`config.mk`:
```
export PLATFORM = asap7
export DESIGN_NAME = fetch_unit
export DESIGN_NICKNAME = d
export VERILOG_FILES = /design/src/rtl/core_pkg.sv /design/src/rtl/fetch_buf.sv /design/src/rtl/fetch_unit.sv
export SDC_FILE = /design/constraint.sdc
export NUM_CORES = 1
export LEC_CHECK = 0
export ABC_AREA = 1
export BUFFER_PORTS_ARGS = -buffer_cell BUFx2_ASAP7_75t_R
export CAP_MARGIN = 20
export CORE_AREA = 1.2 1.2 22.4 22.6
export CORNER = WC
export DETAILED_ROUTE_END_ITERATION = 12
export DIE_AREA = 0 0 23.6 23.8
export PLACE_DENSITY = 0.82
export SYNTH_ARGS = -nofsm -noshare
export SYNTH_HDL_FRONTEND = slang
export SYNTH_SLANG_ARGS = --single-unit
```
`constraint.sdc`:
```
# times in ps, capacitances in fF
create_clock -name clk_i -period 805 [get_ports clk_i]
set_clock_uncertainty 5 [all_clocks]
set_input_delay 241.5 -clock clk_i [delete_from_list [all_inputs] [get_ports clk_i]]
set_output_delay 241.5 -clock clk_i [all_outputs]
set_load 0.5 [all_outputs]
```
`src/rtl/core_pkg.sv`:
```
// Shared fetch-path types: address/instruction widths and the buffered fetch entry.
package core_pkg;

  localparam int unsigned Xlen = 32;
  localparam int unsigned Ilen = 32;

  localparam logic [Xlen-1:0] ResetPcDefault = '0;

  // One fetched instruction together with the address it was fetched from.
  typedef struct packed {
    logic [Xlen-1:0] pc;
    logic [Ilen-1:0] inst;
  } fetch_entry_t;

endpackage

```
`src/rtl/fetch_buf.sv`:
```
// Circular buffer of fetch entries with flush; head is readable combinationally.
module fetch_buf
  import core_pkg::*;
#(
  parameter int unsigned DepthLog2 = 2
) (
  input  logic                 clk_i,
  input  logic                 rst_ni,
  input  logic                 flush_i,
  input  logic                 push_i,
  input  fetch_entry_t         push_entry_i,
  input  logic                 pop_i,
  output fetch_entry_t         head_o,
  output logic [DepthLog2:0]   count_o,
  output logic                 full_o,
  output logic                 empty_o
);

  localparam int unsigned Depth = 2 ** DepthLog2;
  localparam logic [DepthLog2:0]   CountFull = (DepthLog2 + 1)'(Depth);
  localparam logic [DepthLog2:0]   CountOne  = (DepthLog2 + 1)'(1);
  localparam logic [DepthLog2-1:0] PtrOne    = DepthLog2'(1);

  fetch_entry_t         mem_q [Depth];
  logic [DepthLog2-1:0] rd_ptr_q, rd_ptr_d;
  logic [DepthLog2-1:0] wr_ptr_q, wr_ptr_d;
  logic [DepthLog2:0]   count_q, count_d;
  logic                 do_push, do_pop;

  // Pointer/count update; a flush empties the buffer and wins over push and pop.
  always_comb begin
    rd_ptr_d = rd_ptr_q;
    wr_ptr_d = wr_ptr_q;
    count_d  = count_q;
    do_pop   = pop_i && (count_q != '0);
    do_push  = push_i && ((count_q != CountFull) || do_pop);
    if (flush_i) begin
      rd_ptr_d = '0;
      wr_ptr_d = '0;
      count_d  = '0;
    end else begin
      if (do_push) wr_ptr_d = wr_ptr_q + PtrOne;
      if (do_pop)  rd_ptr_d = rd_ptr_q + PtrOne;
      case ({do_push, do_pop})
        2'b10:   count_d = count_q + CountOne;
        2'b01:   count_d = count_q - CountOne;
        default: count_d = count_q;
      endcase
    end
  end

  // Pointer and occupancy registers.
  always_ff @(posedge clk_i or negedge rst_ni) begin
    if (!rst_ni) begin
      rd_ptr_q <= '0;
      wr_ptr_q <= '0;
      count_q  <= '0;
    end else begin
      rd_ptr_q <= rd_ptr_d;
      wr_ptr_q <= wr_ptr_d;
      count_q  <= count_d;
    end
  end

  // Entry storage; contents are only meaningful below the occupancy count, so no reset.
  always_ff @(posedge clk_i) begin
    if (do_push && !flush_i) mem_q[wr_ptr_q] <= push_entry_i;
  end

  assign head_o  = mem_q[rd_ptr_q];
  assign count_o = count_q;
  assign full_o  = (count_q == CountFull);
  assign empty_o = (count_q == '0);

endmodule

```
`src/rtl/fetch_unit.sv`:
```
// Instruction fetch front end: in-order request credits, stale-response dropping on
// redirect, and a small buffer of {pc, inst} toward the core.
module fetch_unit
  import core_pkg::*;
#(
  parameter int unsigned     DepthLog2      = 2,
  parameter int unsigned     MaxOutstanding = 2,
  parameter logic [Xlen-1:0] ResetPc        = ResetPcDefault
) (
  input  logic            clk_i,
  input  logic            rst_ni,
  input  logic            redirect_valid_i,
  input  logic [Xlen-1:0] redirect_pc_i,
  input  logic            hold_i,
  input  logic            instmem_ready_i,
  output logic            instmem_valid_o,
  output logic [Xlen-1:0] instmem_addr_o,
  input  logic [Ilen-1:0] instmem_rdata_i,
  input  logic            instmem_rvalid_i,
  output logic            inst_valid_o,
  output logic [Xlen-1:0] inst_pc_o,
  output logic [Ilen-1:0] inst_data_o,
  input  logic            inst_ready_i
);

  localparam int unsigned Depth = 2 ** DepthLog2;
  localparam int unsigned OutW  = $clog2(MaxOutstanding + 1);
  localparam int unsigned TagW  = (MaxOutstanding > 1) ? $clog2(MaxOutstanding) : 1;
  localparam int unsigned ResvW = DepthLog2 + 2;

  localparam logic [OutW-1:0]  OutMax    = OutW'(MaxOutstanding);
  localparam logic [OutW-1:0]  OutOne    = OutW'(1);
  localparam logic [TagW-1:0]  TagLast   = TagW'(MaxOutstanding - 1);
  localparam logic [TagW-1:0]  TagOne    = TagW'(1);
  localparam logic [ResvW-1:0] ResvLimit = ResvW'(Depth);
  localparam logic [Xlen-1:0]  PcStep    = Xlen'(4);

  logic [Xlen-1:0]    pc_q, pc_d;
  logic [OutW-1:0]    outstanding_q, outstanding_d;
  logic [OutW-1:0]    drop_q, drop_d;
  logic [TagW-1:0]    tag_wr_ptr_q, tag_wr_ptr_d;
  logic [TagW-1:0]    tag_rd_ptr_q, tag_rd_ptr_d;
  logic [Xlen-1:0]    tag_q [MaxOutstanding];

  logic               issue;
  logic [ResvW-1:0]   reserved;
  logic               buf_push, buf_pop, buf_full, buf_empty;
  logic [DepthLog2:0] buf_count;
  fetch_entry_t       buf_push_entry, buf_head;

  // Request side: issue only while a credit and a guaranteed buffer slot are free.
  // Slots held for live (non-dropped) requests count as occupied, so responses never overflow.
  always_comb begin
    reserved        = ResvW'(buf_count) + ResvW'(outstanding_q) - ResvW'(drop_q);
    instmem_valid_o = rst_ni && !hold_i && (outstanding_q < OutMax) && (reserved < ResvLimit);
    instmem_addr_o  = redirect_valid_i ? redirect_pc_i : pc_q;
    issue           = instmem_valid_o && instmem_ready_i;

    pc_d = pc_q;
    if (issue)                 pc_d = instmem_addr_o + PcStep;
    else if (redirect_valid_i) pc_d = redirect_pc_i;

    tag_wr_ptr_d = tag_wr_ptr_q;
    if (issue) tag_wr_ptr_d = (tag_wr_ptr_q == TagLast) ? '0 : tag_wr_ptr_q + TagOne;
  end

  // Response side: every response retires a tag; stale ones are discarded via the drop count.
  // The response arriving in a redirect cycle is always stale.
  always_comb begin
    tag_rd_ptr_d = tag_rd_ptr_q;
    if (instmem_rvalid_i) tag_rd_ptr_d = (tag_rd_ptr_q == TagLast) ? '0 : tag_rd_ptr_q + TagOne;

    outstanding_d = outstanding_q;
    case ({issue, instmem_rvalid_i})
      2'b10:   outstanding_d = outstanding_q + OutOne;
      2'b01:   outstanding_d = outstanding_q - OutOne;
      default: outstanding_d = outstanding_q;
    endcase

    drop_d = drop_q;
    if (redirect_valid_i)                      drop_d = outstanding_q - (instmem_rvalid_i ? OutOne : '0);
    else if (instmem_rvalid_i && drop_q != '0) drop_d = drop_q - OutOne;

    buf_push            = instmem_rvalid_i && !redirect_valid_i && (drop_q == '0);
    buf_push_entry.pc   = tag_q[tag_rd_ptr_q];
    buf_push_entry.inst = instmem_rdata_i;
    buf_pop             = inst_ready_i && inst_valid_o && !redirect_valid_i;
  end

  // Fetch PC, credit, drop and tag-pointer registers.
  always_ff @(posedge clk_i or negedge rst_ni) begin
    if (!rst_ni) begin
      pc_q          <= ResetPc;
      outstanding_q <= '0;
      drop_q        <= '0;
      tag_wr_ptr_q  <= '0;
      tag_rd_ptr_q  <= '0;
    end else begin
      pc_q          <= pc_d;
      outstanding_q <= outstanding_d;
      drop_q        <= drop_d;
      tag_wr_ptr_q  <= tag_wr_ptr_d;
      tag_rd_ptr_q  <= tag_rd_ptr_d;
    end
  end

  for (genvar gi = 0; gi < MaxOutstanding; gi++) begin : g_tag
    // Each tag slot remembers the address of the request issued into it.
    always_ff @(posedge clk_i or negedge rst_ni) begin
      if (!rst_ni)                                    tag_q[gi] <= '0;
      else if (issue && tag_wr_ptr_q == TagW'(gi))    tag_q[gi] <= instmem_addr_o;
    end
  end

  fetch_buf #(
    .DepthLog2 (DepthLog2)
  ) u_fetch_buf (
    .clk_i        (clk_i),
    .rst_ni       (rst_ni),
    .flush_i      (redirect_valid_i),
    .push_i       (buf_push),
    .push_entry_i (buf_push_entry),
    .pop_i        (buf_pop),
    .head_o       (buf_head),
    .count_o      (buf_count),
    .full_o       (buf_full),
    .empty_o      (buf_empty)
  );

  assign inst_valid_o = !buf_empty;
  assign inst_pc_o    = inst_valid_o ? buf_head.pc : '0;
  assign inst_data_o  = inst_valid_o ? buf_head.inst : '0;

  // A response is only legal while a request is in flight.
  rvalid_has_request_a: assert property (@(posedge clk_i) disable iff (!rst_ni)
    instmem_rvalid_i |-> (outstanding_q != '0));

  // Slot reservation means a kept response never meets a full buffer without a pop.
  no_overflow_a: assert property (@(posedge clk_i) disable iff (!rst_ni)
    buf_push |-> (!buf_full || buf_pop));

endmodule

```
==> metrics.txt <==
run status=finished, final reports clean; fill cell count=2243; FF-to-FF Start=drop_q[1]$_DFFE_PN0P_; Inst Count DP=2373; register bit total from synthesis=365; # H-tree levels=2; maximum clock path buffer count=3; Hold Crit Endpoint=tag_q[6]$_DFFE_PN0P_; R2R Path End=tag_q[15]$_DFFE_PN0P_; CP endpoint kind=output port; Root Buffer=BUFx4; via count=18000; synthesis warning total=1; Worst Tran Pin Value=257 ps; Reg2Reg Setup Slack=168 ps; wl on M2=2030 µm; Max Clock Freq=1290 MHz; Post-Layout Cell Count=2456; Mapped Avg Cell Area=0.133 µm²; sw frac=33.3%; endpoints failing setup=0; die width=23.6 µm; 1st-pass router iterations=4; hold crit path type=reg2reg; io pins=169; CTS tree=done; Max-slew headroom=19.6%; Max-Cap Viols=0; worst hold stages=2; post-route clock period utilization=96.5%; Crit Path Max Fanout=35; hold_sp=tag_q[6]$_DFFE_PN0P_; R2R cell count=11; WP data required=559 ps; GP Congestion=0.540; share of layout cells above drive strength 1=18.3%; cts bufs inserted=45; Final Hold Viols=0; WL M4=534 µm; commonest non-fill, non-tap cells in the layout=581 x AO21x1, 407 x NOR2x1, 256 x DFFHQNx1, 200 x BUFx2, 138 x NAND2x1; vias in the first global route=16800; clock sinks=365; routed wire length=5250 µm; initial drt markers=519; maximum VDD drop=3000 µV; Startpoint Class=flip-flop; Finished Cell Area=296 µm²; post-layout min period=777 ps; Pleak=3150 nW; Comb power frac=40.2%; Clk pin slew, worst setup/hold paths=23 ps; total gr overflow=0; CORE AREA=445 µm²; DRC viols=0; Initial Util=60.7%; Buffers on Ports=168; diodes inserted=0; HPWL Detailed=3570 µm; ANT nets after route=0; PD cells=6100 nW/µm²; Reg power frac=41.5%; Cells after Synth=2035; GRT Resource Usage Total=11.2%; CP arrival=530 ps; Yosys top cell by area=DFFHQNx1; post-synthesis cell area=270 µm²; placement row count=78; Avg Vias per Cell=7.35; Layout Nets=2344; die area=562 µm²; unrepaired setup endpoints after global routing=true; global-route wire length before repair=8470 µm; Synth area leaders=DFFHQNx1 28%, AO21x1 19%, DFFASRHQNx1 15%; largest net degree at the start of global routing=94; DP Area=284 µm²; Worst-Skew Late Latency=151 ps; Hold-fix buffers, CTS=0; area fraction of the dominant cell type after synthesis=27.7%; power share of the clock group=18.2%; Syn-to-layout area delta=9.69%; WL/cell=2.14 µm; commonest non-fill, non-tap cell in the layout=AO21x1; M3 WL post-DR=2560 µm; Distinct cells, synth=32; P_int=0.00120 W; chip height=23.8 µm; Final Max Tran Viols=0; register area share after synthesis=43.0%; WS Path Type=reg2out; net switching power of the design=0.000601 W
[power groups by stage]
stage / registers [W] / logic, W / clock network [W]
after floorplan: 0.000752 / 0.000589 / 0
after global placement: 0.000760 / 0.000714 / 0
after detailed placement: 0.000763 / 0.000721 / 0
after CTS: 0.000750 / 0.000727 / 0.000333
after global routing: 0.000758 / 0.000769 / 0.000348
final: 0.000750 / 0.000727 / 0.000329
[layout make-up]
type	instances	area (µm²)	share of cell area (%)
clock buffer	70	10.3	3.47
timing repair buffer	231	19.1	6.47
sequential	365	116	39.2
tap	156	4.55	1.54
timing repair inverter	1	0.0583	0.0197
tie	109	4.77	1.61
clock inverter	5	0.306	0.103
multi-input combinational	1440	137	46.4
inverter	79	3.66	1.24
[routing by layer]
metal  up-vias  track usage [%]  share of wire (%)
M3        1046             22.8                 49
M2        9800             27.4                 39
M5           2             1.91                2.4
M7           -                0                  0
M1        7070                -                  -
M6           0                0                  0
M4         128             2.75                 10
[stage by stage]
step                      total power (W)  TNS (ps)  hold slack (ps)  setup WS (ps)  utilization [%]
after floorplan                   0.00134         0             93.5           74.3                -
after global placement            0.00147         0             96.2           62.1             64.0
after detailed placement          0.00148         0             96.7           57.7             64.0
after CTS                         0.00181         0             96.9          0.298             66.4
after global routing              0.00188     -5.65             95.9          -5.65             66.5
final                             0.00181         0             95.6           28.2             66.5
[state kept, by name (all words and copies together) (netlist names)]
register / flops
tag_q: 64
u_fetch_buf.mem_q: 256
pc_q: 32
outstanding_q: 2
u_fetch_buf.rd_ptr_q: 2
u_fetch_buf.count_o: 3
tag_wr_ptr_q: 1
tag_rd_ptr_q: 1
drop_q: 2
u_fetch_buf.wr_ptr_q: 2
[worst max-delay path: stages, from the launching register on]
cell	delay [ps]
DFFASRHQNx1	110
INVx4	67
BUFx2	76
AO21x1	35
AO21x1	29
AOI21x1	20
BUFx2	34
[cell usage after synthesis]
library cell	n
AND2x2	28
AND3x1	4
AND4x1	1
AO21x1	581
AO32x1	1
AOI211x1	1
AOI21x1	73
AOI22x1	2
BUFx12f	5
BUFx2	105
BUFx3	29
BUFx4f	1
BUFx6f	10
DFFASRHQNx1	109
DFFHQNx1	256
FAx1	1
INVx1	74
INVx2	5
NAND2x1	138
NAND2x2	21
NAND3x1	12
NAND3x2	1
NOR2x1	407
NOR2x2	19
NOR3x1	4
OA21x2	12
OAI21x1	107
OR2x2	2
OR3x1	2
TIEHIx1	1
XNOR2x2	1
XOR2x2	22
[what timing repair did]
| item | in CTS | in global routing |
|---|---|---|
| gates resized for setup | 3 | 7 |
| endpoints found under the setup margin | 35 | 52 |
| gates cloned | 1 | 0 |
| setup buffers | 3 | 4 |
[cells by family after synthesis]
| kind of cell | count (synthesis) | synth area share (%) |
|---|---|---|
| simple gates | 639 | 22.1 |
| xor+xnor | 23 | 1.37 |
| other cells | 1 | 0.0162 |
| buf+inv | 229 | 6.16 |
| compound gates | 777 | 27.3 |
| fa+ha+maj | 1 | 0.0757 |
| flops | 365 | 43.0 |
[worst max path at each step]
stage,from,endpoint,slack [ps],cells after the start
6_report,u_fetch_buf.rd_ptr_q[1]$_DFFE_PN0P_,inst_data_o[25],28,6
5_1_grt,drop_q[1]$_DFFE_PN0P_,instmem_valid_o,-6,7
4_1_cts,u_fetch_buf.count_o[1]$_DFFE_PN0P_,instmem_valid_o,0.3,8
3_5_place_dp,redirect_valid_i,instmem_addr_o[21],58,6
3_3_place_gp,redirect_valid_i,instmem_addr_o[21],62,6
2_1_floorplan,redirect_valid_i,instmem_addr_o[0],74,8
(Power assumes the default switching activity.)
